--- config.mk ---
export PLATFORM = asap7
export DESIGN_NAME = haar_addr_gen_flat
export DESIGN_NICKNAME = d
export VERILOG_FILES = /design/src/rtl/haar_addr_gen_if.sv /design/src/rtl/haar_addr_gen.sv /design/src/flat_wrapper.sv
export SDC_FILE = /design/constraint.sdc
export NUM_CORES = 1
export LEC_CHECK = 0
export BUFFER_PORTS_ARGS = -buffer_cell BUFx2_ASAP7_75t_R
export CAP_MARGIN = 20
export CORE_ASPECT_RATIO = 1.75
export CORE_MARGIN = 0.5
export CORE_UTILIZATION = 29
export CORNER = TC
export CTS_CLUSTER_SIZE = 14
export DETAILED_ROUTE_END_ITERATION = 7
export GPL_ROUTABILITY_DRIVEN = 0
export SLEW_MARGIN = 20
export SYNTH_ARGS = -nofsm -noshare
export SYNTH_HDL_FRONTEND = slang
export SYNTH_SLANG_ARGS = --single-unit
--- constraint.sdc ---
# times in ps, capacitances in fF
create_clock -name clk_i -period 870 [get_ports clk_i]
set_input_delay 174 -clock clk_i [delete_from_list [all_inputs] [get_ports clk_i]]
set_output_delay 174 -clock clk_i [all_outputs]
set_load 2 [all_outputs]
--- src/rtl/haar_addr_gen_if.sv ---
// Handshake bundle for haar_addr_gen: feature descriptor in, corner-address stream out.
// master = descriptor producer / address consumer, slave = the generator.
interface haar_addr_gen_if #(
  parameter int ADDR_WIDTH = 30,
  parameter int COORD_W    = 5,
  parameter int MAX_RECT   = 3,
  parameter int WEIGHT_W   = 4
);
  localparam int RN_W  = $clog2(MAX_RECT + 1);
  localparam int IDX_W = (MAX_RECT > 1) ? $clog2(MAX_RECT) : 1;

  logic                           feat_valid_i;
  logic                           feat_ready_o;
  logic [RN_W-1:0]                rect_num_i;
  logic [MAX_RECT*COORD_W-1:0]    rect_x_i;
  logic [MAX_RECT*COORD_W-1:0]    rect_y_i;
  logic [MAX_RECT*COORD_W-1:0]    rect_w_i;
  logic [MAX_RECT*COORD_W-1:0]    rect_h_i;
  logic [MAX_RECT*WEIGHT_W-1:0]   weight_i;
  logic [ADDR_WIDTH-1:0]          win_base_i;

  logic                           addr_valid_o;
  logic                           addr_ready_i;
  logic [ADDR_WIDTH-1:0]          addr_o;
  logic                           sign_o;
  logic [WEIGHT_W-1:0]            weight_o;
  logic [IDX_W-1:0]               rect_idx_o;
  logic [1:0]                     corner_o;
  logic                           last_o;
  logic                           range_err_o;
  logic                           cfg_err_o;

  modport master (
    output feat_valid_i, rect_num_i, rect_x_i, rect_y_i, rect_w_i, rect_h_i,
           weight_i, win_base_i, addr_ready_i,
    input  feat_ready_o, addr_valid_o, addr_o, sign_o, weight_o, rect_idx_o,
           corner_o, last_o, range_err_o, cfg_err_o
  );

  modport slave (
    input  feat_valid_i, rect_num_i, rect_x_i, rect_y_i, rect_w_i, rect_h_i,
           weight_i, win_base_i, addr_ready_i,
    output feat_ready_o, addr_valid_o, addr_o, sign_o, weight_o, rect_idx_o,
           corner_o, last_o, range_err_o, cfg_err_o
  );
endinterface

--- src/rtl/haar_addr_gen.sv ---
// Haar-feature integral-image address generator: one descriptor in, four tagged
// corner addresses per rectangle out on a valid/ready stream.
module haar_addr_gen #(
  parameter int ADDR_WIDTH = 30,
  parameter int LINE_LEN   = 21,
  parameter int WIN_SIZE   = 20,
  parameter int COORD_W    = 5,
  parameter int MAX_RECT   = 3,
  parameter int WEIGHT_W   = 4
) (
  input  logic            clk_i,
  input  logic            rst_n_i,
  haar_addr_gen_if.slave  bus
);
  localparam int RN_W  = $clog2(MAX_RECT + 1);
  localparam int IDX_W = (MAX_RECT > 1) ? $clog2(MAX_RECT) : 1;

  typedef enum logic [1:0] {IDLE, CALC, EMIT} state_t;
  state_t state;

  logic [RN_W-1:0]                          rnum_q;
  logic [MAX_RECT-1:0][COORD_W-1:0]         x_q, y_q, w_q, h_q;
  logic [MAX_RECT-1:0][WEIGHT_W-1:0]        wt_q;
  logic [ADDR_WIDTH-1:0]                    base_q;

  logic [MAX_RECT-1:0][ADDR_WIDTH-1:0]      rb0_c, rb1_c, rb0_q, rb1_q;
  logic [MAX_RECT-1:0][COORD_W:0]           xe_c, xe_q;
  logic [MAX_RECT-1:0]                      err_c, err_q;

  logic [IDX_W-1:0]                         ridx_q, nr;
  logic [1:0]                               cor_q, nc;
  logic                                     nlast;

  logic                                     valid_q, sign_q, last_q, rerr_q, cfg_err_q;
  logic [ADDR_WIDTH-1:0]                    addr_q;
  logic [WEIGHT_W-1:0]                      wt_o_q;

  function automatic logic bad_num(input logic [RN_W-1:0] rn);
    return (rn == '0) || (32'(rn) > 32'(MAX_RECT));
  endfunction

  function automatic logic [ADDR_WIDTH-1:0] pt_addr(
    input logic [ADDR_WIDTH-1:0] r0, r1,
    input logic [COORD_W-1:0]    x,
    input logic [COORD_W:0]      xe,
    input logic [1:0]            c
  );
    return (c[1] ? r1 : r0) + (c[0] ? ADDR_WIDTH'(xe) : ADDR_WIDTH'(x));
  endfunction

  // Per-rectangle row bases, column end and window check, from the latched descriptor.
  for (genvar k = 0; k < MAX_RECT; k++) begin : g_rect
    logic [COORD_W:0] ye;
    assign xe_c[k]  = {1'b0, x_q[k]} + {1'b0, w_q[k]};
    assign ye       = {1'b0, y_q[k]} + {1'b0, h_q[k]};
    assign rb0_c[k] = base_q + ADDR_WIDTH'(LINE_LEN) * ADDR_WIDTH'(y_q[k]);
    assign rb1_c[k] = base_q + ADDR_WIDTH'(LINE_LEN) * ADDR_WIDTH'(ye);
    assign err_c[k] = (32'(xe_c[k]) > 32'(WIN_SIZE)) || (32'(ye) > 32'(WIN_SIZE));
  end

  always_comb begin
    nc    = cor_q + 2'd1;
    nr    = (cor_q == 2'd3) ? ridx_q + IDX_W'(1) : ridx_q;
    nlast = (nc == 2'd3) && (32'(nr) == 32'(rnum_q) - 32'd1);
  end

  always_ff @(posedge clk_i or negedge rst_n_i) begin
    if (!rst_n_i) begin
      state     <= IDLE;
      rnum_q    <= '0;
      x_q       <= '0;
      y_q       <= '0;
      w_q       <= '0;
      h_q       <= '0;
      wt_q      <= '0;
      base_q    <= '0;
      rb0_q     <= '0;
      rb1_q     <= '0;
      xe_q      <= '0;
      err_q     <= '0;
      ridx_q    <= '0;
      cor_q     <= '0;
      valid_q   <= 1'b0;
      addr_q    <= '0;
      sign_q    <= 1'b0;
      wt_o_q    <= '0;
      rerr_q    <= 1'b0;
      last_q    <= 1'b0;
      cfg_err_q <= 1'b0;
    end else begin
      cfg_err_q <= 1'b0;
      case (state)
        IDLE: if (bus.feat_valid_i) begin
          rnum_q    <= bus.rect_num_i;
          x_q       <= bus.rect_x_i;
          y_q       <= bus.rect_y_i;
          w_q       <= bus.rect_w_i;
          h_q       <= bus.rect_h_i;
          wt_q      <= bus.weight_i;
          base_q    <= bus.win_base_i;
          cfg_err_q <= bad_num(bus.rect_num_i);
          state     <= CALC;
        end
        CALC: if (bad_num(rnum_q)) begin
          state <= IDLE;
        end else begin
          rb0_q   <= rb0_c;
          rb1_q   <= rb1_c;
          xe_q    <= xe_c;
          err_q   <= err_c;
          ridx_q  <= '0;
          cor_q   <= 2'd0;
          valid_q <= 1'b1;
          addr_q  <= pt_addr(rb0_c[0], rb1_c[0], x_q[0], xe_c[0], 2'd0);
          sign_q  <= 1'b0;
          wt_o_q  <= wt_q[0];
          rerr_q  <= err_c[0];
          last_q  <= 1'b0;
          state   <= EMIT;
        end
        EMIT: if (valid_q && bus.addr_ready_i) begin
          if (last_q) begin
            valid_q <= 1'b0;
            state   <= IDLE;
          end else begin
            ridx_q <= nr;
            cor_q  <= nc;
            addr_q <= pt_addr(rb0_q[nr], rb1_q[nr], x_q[nr], xe_q[nr], nc);
            sign_q <= nc[0] ^ nc[1];
            wt_o_q <= wt_q[nr];
            rerr_q <= err_q[nr];
            last_q <= nlast;
          end
        end
        default: state <= IDLE;
      endcase
    end
  end

  // Gated with reset so ready is low while held in reset and high in the first cycle after.
  assign bus.feat_ready_o = (state == IDLE) && rst_n_i;
  assign bus.addr_valid_o = valid_q;
  assign bus.addr_o       = addr_q;
  assign bus.sign_o       = sign_q;
  assign bus.weight_o     = wt_o_q;
  assign bus.rect_idx_o   = ridx_q;
  assign bus.corner_o     = cor_q;
  assign bus.last_o       = last_q;
  assign bus.range_err_o  = rerr_q;
  assign bus.cfg_err_o    = cfg_err_q;
endmodule
--- src/flat_wrapper.sv ---
// flat-port wrapper written by rule: the top's interface ports become plain ports
module haar_addr_gen_flat 
#(
  parameter int ADDR_WIDTH = 30,
  parameter int LINE_LEN   = 21,
  parameter int WIN_SIZE   = 20,
  parameter int COORD_W    = 5,
  parameter int MAX_RECT   = 3,
  parameter int WEIGHT_W   = 4
)
  (clk_i, rst_n_i, bus_feat_valid_i, bus_rect_num_i, bus_rect_x_i, bus_rect_y_i, bus_rect_w_i, bus_rect_h_i, bus_weight_i, bus_win_base_i, bus_addr_ready_i, bus_feat_ready_o, bus_addr_valid_o, bus_addr_o, bus_sign_o, bus_weight_o, bus_rect_idx_o, bus_corner_o, bus_last_o, bus_range_err_o, bus_cfg_err_o);
  haar_addr_gen_if #(.ADDR_WIDTH(ADDR_WIDTH), .COORD_W(COORD_W), .MAX_RECT(MAX_RECT), .WEIGHT_W(WEIGHT_W)) bus_i ();
  input  logic clk_i;
  input  logic rst_n_i;
  input wire logic [$bits(bus_i.feat_valid_i)-1:0] bus_feat_valid_i;
  input wire logic [$bits(bus_i.rect_num_i)-1:0] bus_rect_num_i;
  input wire logic [$bits(bus_i.rect_x_i)-1:0] bus_rect_x_i;
  input wire logic [$bits(bus_i.rect_y_i)-1:0] bus_rect_y_i;
  input wire logic [$bits(bus_i.rect_w_i)-1:0] bus_rect_w_i;
  input wire logic [$bits(bus_i.rect_h_i)-1:0] bus_rect_h_i;
  input wire logic [$bits(bus_i.weight_i)-1:0] bus_weight_i;
  input wire logic [$bits(bus_i.win_base_i)-1:0] bus_win_base_i;
  input wire logic [$bits(bus_i.addr_ready_i)-1:0] bus_addr_ready_i;
  output wire logic [$bits(bus_i.feat_ready_o)-1:0] bus_feat_ready_o;
  output wire logic [$bits(bus_i.addr_valid_o)-1:0] bus_addr_valid_o;
  output wire logic [$bits(bus_i.addr_o)-1:0] bus_addr_o;
  output wire logic [$bits(bus_i.sign_o)-1:0] bus_sign_o;
  output wire logic [$bits(bus_i.weight_o)-1:0] bus_weight_o;
  output wire logic [$bits(bus_i.rect_idx_o)-1:0] bus_rect_idx_o;
  output wire logic [$bits(bus_i.corner_o)-1:0] bus_corner_o;
  output wire logic [$bits(bus_i.last_o)-1:0] bus_last_o;
  output wire logic [$bits(bus_i.range_err_o)-1:0] bus_range_err_o;
  output wire logic [$bits(bus_i.cfg_err_o)-1:0] bus_cfg_err_o;
  assign bus_i.feat_valid_i = bus_feat_valid_i;
  assign bus_i.rect_num_i = bus_rect_num_i;
  assign bus_i.rect_x_i = bus_rect_x_i;
  assign bus_i.rect_y_i = bus_rect_y_i;
  assign bus_i.rect_w_i = bus_rect_w_i;
  assign bus_i.rect_h_i = bus_rect_h_i;
  assign bus_i.weight_i = bus_weight_i;
  assign bus_i.win_base_i = bus_win_base_i;
  assign bus_i.addr_ready_i = bus_addr_ready_i;
  assign bus_feat_ready_o = bus_i.feat_ready_o;
  assign bus_addr_valid_o = bus_i.addr_valid_o;
  assign bus_addr_o = bus_i.addr_o;
  assign bus_sign_o = bus_i.sign_o;
  assign bus_weight_o = bus_i.weight_o;
  assign bus_rect_idx_o = bus_i.rect_idx_o;
  assign bus_corner_o = bus_i.corner_o;
  assign bus_last_o = bus_i.last_o;
  assign bus_range_err_o = bus_i.range_err_o;
  assign bus_cfg_err_o = bus_i.cfg_err_o;
  haar_addr_gen #(.ADDR_WIDTH(ADDR_WIDTH), .LINE_LEN(LINE_LEN), .WIN_SIZE(WIN_SIZE), .COORD_W(COORD_W), .MAX_RECT(MAX_RECT), .WEIGHT_W(WEIGHT_W)) u_core (.clk_i(clk_i), .rst_n_i(rst_n_i), .bus(bus_i));
endmodule
# Word level (Yosys, flattened, before mapping)
# Cells that the tools add are included.
dict set report classes {
  add_sub_neg 17
  multipliers 6
  n_lt_le_gt_ge 7
  eq_ne 10
  mux 52
  bitwise_logic 2
  reduce_logical 16
}
# cell n
set op_table {}
lappend op_table {{$mux W30} 6}
lappend op_table {{$bmux W30 S2} 2}
lappend op_table {{$add A30 B10 Y30} 3}
lappend op_table {{$add A30 B11 Y30} 3}
lappend op_table {{$pmux W30 S2} 1}
lappend op_table {{$add A5 B5 Y6} 6}
lappend op_table {{$gt A6 B5 Y1 const B} 6}
lappend op_table {{$mul A5 B6 Y11 const A} 3}
lappend op_table {{$eq A2 B32 Y1} 1}
lappend op_table {{$add A30 B30 Y30} 1}
lappend op_table {{$add A30 B5 Y30} 1}
lappend op_table {{$mul A5 B5 Y10 const A} 3}
lappend op_table {{$mux W2} 10}
lappend op_table {{$mux W4} 4}
lappend op_table {{$mux W1} 14}
lappend op_table {{$bmux W6 S2} 1}
lappend op_table {{$mux W6} 2}
lappend op_table {{$bmux W5 S2} 1}
lappend op_table {{$bmux W4 S2} 1}
lappend op_table {{$pmux W1 S2} 4}
lappend op_table {{$pmux W2 S2} 2}
lappend op_table {{$pmux W4 S2} 1}
lappend op_table {{$reduce_and A4 Y1} 2}
lappend op_table {{$eq A2 B2 Y1 const B} 3}
lappend op_table {{17 further kinds} 29}
dict set report word_totals {
  reg_bits 350
}

# Depth between registers and ports, before layout
# Gate-level depths: netlist of run 1.
dict set report depth {
  word_depth 9
  mapped_depth 23
  depth_no_buf 21
}

# Worst setup path before layout of run 1
# Ideal clock, no wire load.
dict set report synth_path {
  path_kind {flip-flop to flip-flop}
  from {register u_core.y_q[6] (netlist name)}
  to {register u_core.rb1_q[47] (netlist name)}
  arrival_ps 785.7
  t_required_ps 850.9
  setup_slack_ps 65.2
  stages_incl_launch_ff 19
  path_buffers 2
  period_less_slack_ps 804.8
  cell_sequence {DFFASRHQNx1 BUFx2 INVx1 FAx1 INVx1 XNOR2x2 FAx1 XNOR2x2 OA21x2 AO21x1 AOI211x1 OR3x1 MAJx2 OA211x2 MAJx2 BUFx2 OR3x1 XOR2x2 AO21x1}
}
dict set report synth_via {
  elab_chain_len 3
}
# item line
set synth_rtl {}
lappend synth_rtl {{start, declared} haar_addr_gen.sv:22} ;# logic [MAX_RECT-1:0][COORD_W-1:0] x_q, y_q, w_q, h_q;
lappend synth_rtl {{start signal, assigned} haar_addr_gen.sv:96} ;# y_q <= bus.rect_y_i;
lappend synth_rtl {{$add A5 B5 Y6} haar_addr_gen.sv:55} ;# assign ye = {1'b0, y_q[k]} + {1'b0, h_q[k]};
lappend synth_rtl {{$mul A5 B6 Y11} haar_addr_gen.sv:57} ;# assign rb1_c[k] = base_q + ADDR_WIDTH'(LINE_LEN) * ADDR_WIDTH'(ye);
lappend synth_rtl {{$add A30 B11 Y30} haar_addr_gen.sv:57}
lappend synth_rtl {{end signal, assigned} haar_addr_gen.sv:108} ;# rb1_q <= rb1_c;
lappend synth_rtl {{end, declared} haar_addr_gen.sv:26} ;# logic [MAX_RECT-1:0][ADDR_WIDTH-1:0] rb0_c, rb1_c, rb0_q, rb1_q;
# No other way between the ends.
# A chain may end at the register's enable or synchronous reset.

# Worst setup path in the final report of run 1
dict set report layout_path {
  from {register u_core.h_q[0] (netlist name)}
  to {register u_core.rb1_q[13] (netlist name)}
}
dict set report layout_via {
  elab_chain_len 3
}
# item line
set layout_rtl {}
lappend layout_rtl {{start, declared} haar_addr_gen.sv:22}
lappend layout_rtl {{start signal, assigned} haar_addr_gen.sv:98} ;# h_q <= bus.rect_h_i;
lappend layout_rtl {{$add A5 B5 Y6} haar_addr_gen.sv:55}
lappend layout_rtl {{$mul A5 B6 Y11} haar_addr_gen.sv:57}
lappend layout_rtl {{$add A30 B11 Y30} haar_addr_gen.sv:57}
# No other way between the ends.

==> results.txt, run 1 <==
TritonCTS built the clock tree. At the worst endpoint, the required time is 933 ps. The critical path goes through OR2x2 -> FAx1 -> INVx1 -> MAJx2 -> MAJx2 -> XNOR2x2 -> XNOR2x2 -> FAx1 -> FAx1 -> INVx1 -> AND4x1 -> AO221x1 -> OA31x2 -> OA21x2 -> NOR2x1 -> OR2x2 -> XNOR2x2 -> AO21x1. The transition time of the tightest slew-check pin is 297 ps. The share of cells above drive strength 1 is 31.7%, and the maximum number of buffers from clock root to sink is 3.

STA classifies the critical path startpoint as a flip-flop. The total DRC errors in the routed layout came out at 0. The fmax is 1190 MHz. The critical register-to-register path endpoint was u_core.rb1_q[13].

For the count of inserted antenna diode cells, the log shows 0. After synthesis, flip-flops and latches occupy 33.3% of the total area. Clock-pin slew was measured on the worst setup and hold paths at 14 ps. The worst stage delay on the critical path is 110 ps. After detailed routing, the number of vias per cell comes to 7.43.

The count of fill cells added during filler insertion is 6,571, and the I/O pin total is 152. The number of distinct library cells after synthesis came out at 44. The number of gates resized after CTS was 0. The run gives 0 as the max-capacitance violation count. The tree is rooted in a BUFx16f. Post-CTS timing repair inserted 0 buffers for setup. After detailed routing, the average wire length per cell comes to 2.91 µm. On the final layout, the worst clock skew is 13.9 ps. Once the floorplan was initialized, standard cells occupied 29.2% of the core.

The run gives 1 as the total of warnings raised by yosys. The reg2reg setup slack was 31 ps. The worst setup path is captured at a flip-flop. The average size of a mapped cell was 0.134 µm². Cell type with the highest aggregate area in the netlist: DFFASRHQNx1. The highest-delay cell along the critical path was FAx1.

The type of the worst setup path is flip-flop to flip-flop. The number of DRC violations after detailed-routing iteration 0 was 611; the number of endpoints failing setup at the final stage was 0. For the antenna violation net count after detailed routing, the log shows 0. The run gives 0 as the hold buffer count at cts. The post-route setup TNS is 0 ps, and the number of clock sinks is 350.

Critical register-to-register path startpoint: u_core.h_q[0]. The tools report the via count of the first global-routing pass as 25,500. Area share of the largest cell type after synthesis: 33.3%. Following the worst setup path forward leads to its endpoint at u_core.rb1_q[13]. Detailed placement HPWL: 8530 µm. The number of standard cells after synthesis came out at 2,984. For the worst flop-to-flop path, the logic depth is 18.

The first global-routing pass estimated 16,000 µm of wire. The run gives 7.05% as the headroom to the max-slew limit. The flow ran to the end, and the final reports show no timing, DRC or antenna violations. Buffers inserted during clock tree synthesis total 28. The run gives 0 as the final hold violation count. Clock network latency to the later pin of the worst-skew pair: 92 ps.

The run gives 1 as the H-tree depth. The flip-flop and latch count after synthesis came out at 350. Data arrives at the worst endpoint at 902 ps. The post-route clock period utilization was 96.5%.

For the max-slew violation total from the final report, the log shows 0. Along the worst path, the maximum fanout reaches 10. Summed over all layers, the routed wires come to 11,100 µm. The post-route minimum period was 839 ps; the area of the core region was 0.00137 mm².

Summing all flip-flop and latch instances after layout gives 133 µm². The global-route total usage across every layer came out at 9.07%. Count of vias placed by the detailed router: 28,400. For the total congestion overflow after global routing, the log shows 0. The horizontal die dimension is 29.0 µm, and the standard-cell row count is 181.

Relative to the synthesized area, the layout overhead comes to 11.1%. Measured along the y axis, the die boundary spans 50.1 µm. Setup repair after global routing left no endpoint under its margin. Ranked by total cell area, the synthesized netlist is headed by DFFASRHQNx1 (33%), XNOR2x2 (8.1%), AO21x1 (7.8%). Type of the tightest min-delay check: flip-flop to flip-flop. For the total standard cell area after synthesis, the log shows 399 µm². Entering global routing, the biggest net connects 131 pins. The multi-input combinational cells in the finished layout cover a total of 240 µm². The floorplan step defined a die boundary enclosing 0.00145 mm².

The tools report the final net count as 3,563. The cell depth of the worst hold path was 1; the iteration count of the initial detailed-routing pass was 4. Primary flip-flop cell chosen by synthesis mapping: DFFASRHQNx1.

Beginning of the critical path: u_core.h_q[0]. Proportion of register bits with asynchronous set or reset after synthesis: 100%. Port buffering added 151 buffers.
flip-flops by register name (all words and copies together), names as in the netlist, 2 cells and up:
register / cells
u_core.rb1_q: 90
u_core.x_q: 15
u_core.state: 2
u_core.y_q: 15
u_core.bus.corner_o: 2
u_core.rb0_q: 90
u_core.base_q: 30
u_core.bus.rect_idx_o: 2
u_core.err_q: 3
u_core.h_q: 15
u_core.bus.weight_o: 4
u_core.bus.addr_o: 30
u_core.xe_q: 18
u_core.rnum_q: 2
u_core.wt_q: 12
u_core.w_q: 15
placed cells by master (no fill, tap or decap), drive strengths merged, types with 104 or more instances in the layout:
cell	count
AND2	187
OR3	108
TIEHI	350
BUF	238
NAND2	181
INV	278
XNOR2	203
OA21	104
AO21	357
DFFASRHQN	350
NOR2	212
critical path, delay by kind of cell, from the launching register on:
| kind | cells | cell delay [ps] |
|---|---|---|
| AO/OA/AOI/OAI | 4 | 109 |
| AND/OR/NAND/NOR | 4 | 168 |
| adder cells (fa/ha/maj) | 5 | 273 |
| XOR/XNOR | 3 | 116 |
| buffers and inverters | 2 | 65 |
| flip-flops | 1 | 75 |
cells in the mapped netlist (3+ instances only):
library cell / number
AND2x2: 187
OR2x2: 75
OR4x1: 26
AO211x2: 5
AND3x1: 102
OA21x2: 104
OAI21x1: 70
AND4x1: 11
MAJx2: 47
AO221x1: 24
NOR2x1: 212
BUFx2: 191
XNOR2x2: 201
OR5x1: 11
AOI22x1: 6
AOI21x1: 75
AND5x1: 3
OAI22x1: 10
AO222x2: 7
FAx1: 77
AO32x1: 19
OR3x1: 108
OA31x2: 5
AO21x1: 357
AO31x2: 7
AO22x1: 10
NAND3x1: 8
AOI211x1: 11
INVx1: 277
OA211x2: 92
OA22x2: 23
DFFASRHQNx1: 350
NOR3x1: 6
AOI221x1: 3
XOR2x2: 71
NAND2x1: 181
metrics by stage:
stage	cells	hold WS [ps]	utilization, %	cell area (µm²)	worst slack, ps
final	3830	56.3	32.4	443	30.6
after CTS	3824	56.8	32.3	442	1.81
after detailed placement	3795	56.9	31.4	429	15.2
after floorplan	3333	54.1	-	414	65.2
after global routing	3830	57.4	32.4	443	5.07
after global placement	3795	56.3	31.4	429	19.2
layer usage:
layer  wire length [µm]  track usage, %  vias up
M2                 3600            18.0    16500
M6                    0               0        0
M4                  683           0.879      215
M7                    0               0        -
M3                 6250            21.5     1487
M1                    -               -    10300
M5                  596            3.25        0
cell type report:
| type | count | area share, % |
|---|---|---|
| clock buffers | 28 | 2.68 |
| clock inverters | 1 | 0.0855 |
| inverters | 278 | 2.77 |
| multi-input cells | 2160 | 54.1 |
| flip-flops and latches | 350 | 29.9 |
| well taps | 453 | 2.98 |
| tie cells | 350 | 3.45 |
| repair buffers | 210 | 4.05 |
worst min-delay path by stage:
stage,endpoint,start
3_3_place_gp,u_core.rb0_q[23],u_core.rb0_q[23]
4_1_cts,u_core.rb0_q[23],u_core.rb0_q[23]
5_1_grt,u_core.rb0_q[76],u_core.rb0_q[76]
2_1_floorplan,u_core.rb0_q[23],u_core.rb0_q[23]
6_report,u_core.rb0_q[76],u_core.rb0_q[76]
3_5_place_dp,u_core.rb0_q[23],u_core.rb0_q[23]
kinds of logic after synthesis:
family | count (synthesis) | share of synthesized area [%]
other cells | 1 | 0.0110
buf+inv | 473 | 6.67
simple gates | 931 | 20.9
xor+xnor | 274 | 11.0
fa+ha+maj | 124 | 5.49
compound gates | 831 | 22.6
flops | 350 | 33.3
Power of run 1 is not shown: default switching activity piles up to over one toggle a cycle in this logic, so the estimate is an artifact.
==> run 2: changes to the inputs <==
==> constraint.sdc (replaced) <==
# times in ps, capacitances in fF
create_clock -name clk_i -period 678 [get_ports clk_i]
set_input_delay 135.6 -clock clk_i [delete_from_list [all_inputs] [get_ports clk_i]]
set_output_delay 135.6 -clock clk_i [all_outputs]
set_load 2 [all_outputs]
==> results.txt, run 2 (synthesis gave the netlist of run 1 again) <==
The run finished, with violations left. The final reports fail on setup timing. For the standard-cell row count, the log shows 181.

The tools report the max-slew violation total from the final report as 0. The number of buffers inserted by port buffering came out at 151. The final hold violation count was 0; the critical path arrival was 799 ps. At the pin with the least slew margin, the transition time is 241 ps. Area of the multi-input gates: 242 µm².

The tree is rooted in a BUFx16f. The wire length on M2 came out at 3620 µm. From bottom edge to top edge, the die measures 50.1 µm.

Static timing analysis puts the maximum clock frequency at 1360 MHz. TritonCTS built the clock tree. The hold buffer count at cts is 0. The count of nets left with antenna violations once routing finished came out at 0.

For the finished layout, the period the worst path requires is 734 ps. Total congestion overflow after global routing: 0. The largest registers in the layout are u_core.rb0_q x90, u_core.rb1_q x90. Setup violations remaining at the end of the flow were counted as 59. Compared with the post-synthesis result, the final layout area differs by 20.3%. For the final database, setup skew stands at 10.6 ps. The max-capacitance violation count was 0. The share of cells above drive strength 1 was 39.4%. The I/O pin total came out at 152. The post-route setup TNS was -1349 ps. At the placement stage, the worst setup path has a slack of -60.1 ps. In the layout the commonest cells are BUFx3 (386), AO21x1 (354), DFFASRHQNx1 (350), TIEHIx1 (350), INVx1 (265). Entering global routing, the biggest net connects 105 pins. The run gives 743 ps as the worst endpoint required time.

The commonest non-fill, non-tap cell in the layout was BUFx3. Setup slack after layout: -56.0 ps. For the count of inserted antenna diode cells, the log shows 0.

The register area came out at 133 µm². The filler cells instantiated in the layout total 6,672. Setup repair after global routing could not meet its margin everywhere. The maximum fanout encountered on the critical timing path was 7; the number of buffers added by the clock tree synthesis step was 28. Counting along the longest clock path gives a buffer depth of 3. The run gives 30,400 as the count of vias placed by the detailed router. The type of the tightest min-delay check is input pin to async pin. After detailed routing, the number of vias per cell comes to 7.24. The tools report the global-route total usage across every layer as 9.40%. After clock tree synthesis, the clock-pin slew on the worst setup and hold paths is 14 ps. The initial core utilization is 29.2%. The worst setup path is of the flip-flop to flip-flop kind. The floorplan step defined a die boundary enclosing 0.00145 mm².

The routed length on M3 is 6710 µm, and the post-route clock period utilization is 108%. The headroom to the max-slew limit came out at 24.8%. The worst setup path is launched from a flip-flop. The H-tree depth came out at 1. The tools report the element type at the critical path end as a flip-flop. The post-layout utilization of the core came out at 35.1%. The detailed router finished its first iteration with 580 violations. The tools report the via count of the first global-routing pass as 27,500. The later pin in the worst-skew pair is clocked with a latency of 91 ps.

The global-route wire length before repair is 16,600 µm. In the routed design, unresolved DRC markers number 0. The final net count was 3,938. The floorplan step set the die width to 29.0 µm. The clock drives 350 sinks.

The core region is 0.00137 mm². For the detailed placement HPWL, the log shows 8990 µm. The tools report the iteration count of the initial detailed-routing pass as 4. After detailed routing, the total wire length is 11,500 µm. The mean routed wirelength per cell is 2.75 µm, and the wire length on M4 is 772 µm.
==> run 2: cell types whose count changed in the layout (fill, tap and decap cells not counted), sizes merged <==
cell	previous run	this run
MAJ	47	49
BUF	238	611
==> run 2: cell type report <==
class	count	share of cell area, %
multi-input combinational	2162	50.4
tap	453	2.75
sequential	350	27.7
inverter	278	2.60
clock buffer	28	2.48
timing repair buffer	583	10.9
clock inverter	1	0.0790
tie	350	3.19
==> run 2: worst paths after layout <==
path	depth (start not counted)	slack, ps	to	startpoint
min in group clk_i	1	57	u_core.bus.addr_valid_o	u_core.bus.addr_valid_o
worst max-delay path	17	-56	u_core.rb1_q[47]	u_core.y_q[6]
worst min register to register	1	57	u_core.bus.addr_valid_o	u_core.bus.addr_valid_o
worst min-delay path	1	46	u_core.rb1_q[62]	rst_n_i
worst max register to register	17	-56	u_core.rb1_q[47]	u_core.y_q[6]
max in group asynchronous	4	360	u_core.bus.weight_o[2]	rst_n_i
==> run 2: per-stage QoR <==
step	std cells	instance area, µm²	hold WS (ps)
final	4205	480	45.9
after global routing	4205	480	40.6
after CTS	4164	475	35.4
after detailed placement	4086	457	57.1
after global placement	4086	457	56.6
after floorplan	3333	416	54.1
==> run 2: repair_timing <==
action                     in CTS  in global routing
pin swaps                      99                 80
setup buffers                  47                 39
setup endpoints to repair      76                 97
gates resized for setup        30                 16
cloned                          2                  0
==> run 2: per-layer routing <==
metal | part of all wire (%) | track usage (%) | vias to the layer above
M1 | - | - | 11000
M2 | 31 | 18.4 | 17600
M3 | 58 | 23.0 | 1554
M4 | 6.7 | 0.991 | 197
M5 | 3.7 | 2.53 | 5
M6 | 0.017 | 0 | 3
M7 | 0.095 | 0.0722 | -
==> run 2: critical path: stages, from the launching register on <==
cell	delay (ps)
DFFASRHQNx1	73
INVx3	15
FAx1	34
XNOR2x2	45
XNOR2x2	30
BUFx3	19
XNOR2x2	38
FAx1	65
FAx1	67
OA211x2	49
AO21x1	25
OR4x1	40
AO211x2	24
OA211x2	43
MAJx3	46
OR3x1	39
XOR2x2	36
AO21x1	19
Power of run 2 is left out for the same reason.
==> run 3: changes to the inputs <==
--- a/config.mk
+++ b/config.mk
@@ -5,6 +5,7 @@
 export SDC_FILE = /design/constraint.sdc
 export NUM_CORES = 1
 export LEC_CHECK = 0
+export ABC_AREA = 1
 export BUFFER_PORTS_ARGS = -buffer_cell BUFx2_ASAP7_75t_R
 export CAP_MARGIN = 20
 export CORE_ASPECT_RATIO = 1.75
==> results.txt, run 3 <==
The flow ran to the end, but the final reports show violations. The final reports fail on setup timing. The vias per cell is 6.83. The type of the worst setup path is flip-flop to flip-flop. Along the worst path, the maximum fanout reaches 3. After detailed routing, the average wire length per cell comes to 2.67 µm.

After detailed routing, the M3 layer carries 6540 µm of wire. Setup repair after global routing could not meet its margin everywhere. The detail route stage leaves a number of antenna-violating nets equal to 0. Counting distinct cell types in the post-synthesis netlist gives 43. In the final layout, the registers with the most flip-flops are u_core.rb0_q x90, u_core.rb1_q x90.

The total of warnings raised by yosys is 1, and the wire length on M4 is 553 µm. Detailed placement HPWL: 8630 µm. Max-slew violation total from the final report: 0. Cell type with the highest aggregate area in the netlist: DFFASRHQNx1. Once the floorplan was initialized, standard cells occupied 29.1% of the core. The setup slack after layout is -14.5 ps. TritonCTS built the clock tree. The post-route minimum period is 693 ps, and the count of inserted antenna diode cells is 0.

Signal routing reaches up to M7. Based on the critical path, the design can be clocked at up to 1440 MHz. Commonest non-fill, non-tap cell in the layout: AO21x1. Data on the critical path arrives at its endpoint at 752 ps. Detailed routing inserted a total of 28,100 vias. The clock passes through at most 3 buffers. The layout overhead on the synthesized area came out at 17.1%. The total overflow left after global routing is 0. Headroom to the max-slew limit came out at 23.0%. Ranked by instance count, the synthesized netlist is headed by AO21x1 (496), NOR2x1 (427), DFFASRHQNx1 (350).

152 I/O pins were placed. The highest-delay cell along the critical path is DFFASRHQNx1. The clock network latency to the later pin of the worst-skew pair was 90 ps. Entering global routing, the biggest net connects 106 pins. STA classifies the critical path endpoint as a flip-flop. The global-route total usage across every layer was 9.15%. The number of hold buffers added after CTS was 0. Counting stages on the worst path, the most repeated cell is INVx1. Across the whole layout, storage elements account for 133 µm². AO21x1 is the most common cell in the netlist.

Horizontal die dimension: 28.8 µm. After technology mapping, the gate count stands at 3,027. Type of the tightest min-delay check: input pin to async pin. Global-route wire length before repair: 15,900 µm.

The floorplan step set the die height to 49.7 µm. The number of endpoints failing setup at the final stage is 16. In the finished design, the share of the clock period the worst path needs comes to 102%. The startpoint identified for the worst register-to-register timing path is u_core.y_q[11]. The tools report the H-tree depth as 1. Averaged over all synthesized cells, the footprint is 0.130 µm². The share of cells above drive strength 1 was 28.1%; the number of clock sinks was 350.

The run gives 524 as the number of DRC violations after detailed-routing iteration 0. Worst endpoint required time: 737 ps. Number of buffers inserted by port buffering: 151.

The worst setup path is launched from a flip-flop. OpenSTA, run right after detailed placement, puts the worst setup slack at -43.6 ps. Row generation in the floorplan step produced 180 rows. The logs give 28 for the number of buffers added by the clock tree synthesis step and 33.8% for the register area share after synthesis. The tool flagged a number of max-cap violations equal to 0. The proportion of register bits with asynchronous set or reset after synthesis was 100%. After synthesis the cells add up to 393 µm². Counting the fill cells in the layout gives 6,551. The area share of the largest cell type after synthesis is 33.8%, and the iteration count of the initial detailed-routing pass is 5. In this run, synthesis produced a sequential element count of 350. The total die area is 0.00143 mm², and the clock-pin slew of the registers on the worst-case setup and hold paths is 14 ps. For this run, the slowest stage of the critical path takes 69 ps. Yosys attributes the largest share of cell area to DFFASRHQNx1 (34%), AO21x1 (11%), NOR2x1 (9.5%). Area of the core region: 0.00135 mm².

Leaving out fill and tap cells, the most frequent cells in the layout are AO21x1 (495), NOR2x1 (424), DFFASRHQNx1 (350), TIEHIx1 (350), INVx1 (332). Among all flip-flop cells after synthesis, the most frequent one is DFFASRHQNx1. The most critical setup path has its startpoint at u_core.y_q[11].

The logs give 25,900 for the via count of the first global-routing pass and 3290 µm for the wire length on M2. After detailed routing, the total wire length is 11,000 µm. For the final net count, the log shows 3,856. The total DRC errors in the routed layout is 0, and the final hold violation count is 0. Worst clock skew: 10.5 ps.

Clock tree synthesis selected as its root buffer the cell BUFx16f. In the final layout, the multi-input gates occupy 233 µm². For the pin with the worst max-slew slack, the measured transition is 246 ps.
run 3: cell types whose count changed in the layout (fill, tap and decap cells not counted), moves of 60 or more:
cell | before | now
AO21x1 | 354 | 495
OR2x2 | 73 | 13
OA211x2 | 92 | 13
INVx1 | 265 | 332
BUFx3 | 386 | 243
XOR2x2 | 71 | 203
XNOR2x2 | 201 | 42
NOR2x1 | 208 | 424
run 3: per-stage QoR:
stage	hold slack (ps)	cells	area, µm²	TNS [ps]	util (%)
finish	56.0	4121	460	-100	34.1
floorplan	53.8	3376	409	-1114	-
CTS	46.8	4078	455	-50.0	33.7
detailed placement	56.6	4025	440	-704	32.6
global placement	56.6	4025	440	-547	32.6
global route	51.3	4121	460	-831	34.1
run 3: cell type report:
type                            count  share of cell area, %
Clock buffer                       28                   2.59
Clock inverter                      1                 0.0825
Inverter                          357                   3.51
Multi-Input combinational cell   2161                   50.7
Sequential cell                   350                   28.9
Tap cell                          451                   2.86
Tie cell                          350                   3.33
Timing Repair Buffer              423                   8.05
run 3: layer usage:
layer | GRT usage (%) | vias to the layer above
M7 | 0.487 | -
M6 | 0.00438 | 7
M5 | 2.95 | 7
M4 | 0.910 | 245
M3 | 23.0 | 1179
M2 | 16.4 | 16200
M1 | - | 10500
run 3: what timing repair did:
item,CTS,global route
resized for setup,9,17
endpoints found under the hold margin,0,0
setup buffers,24,43
pin swaps,25,46
endpoints found under the setup margin,65,69
run 3: cells by family after synthesis:
| family | count (synthesis) | synth area share (%) |
|---|---|---|
| and+or+nand+nor | 976 | 23.0 |
| AOI/OAI and AO/OA | 854 | 21.7 |
| buffers and inverters | 515 | 7.15 |
| DFF | 350 | 33.8 |
| xor gates and xnor gates | 247 | 10.1 |
| adders and majority gates | 84 | 4.24 |
| other | 1 | 0.0111 |
run 3: worst max-delay path: cells and delay by family, from the launching register on:
family,cells,cell delay [ps]
buf+inv,6,86
flops,1,69
compound gates,5,86
fa+ha+maj,4,162
simple gates,7,156
xor+xnor,3,100
run 3: worst paths after layout:
| path | end | cells after the start | slack (ps) |
|---|---|---|---|
| max in group asynchronous | u_core.bus.addr_o[18] | 2 | 483 |
| min reg2reg | u_core.rb1_q[64] | 1 | 56 |
| max | u_core.rb1_q[86] | 25 | -15 |
| max reg2reg | u_core.rb1_q[86] | 25 | -15 |
| min in group clk_i | u_core.rb1_q[64] | 1 | 56 |
| min | u_core.rb0_q[68] | 1 | 56 |
Power of run 3 is left out for the same reason.
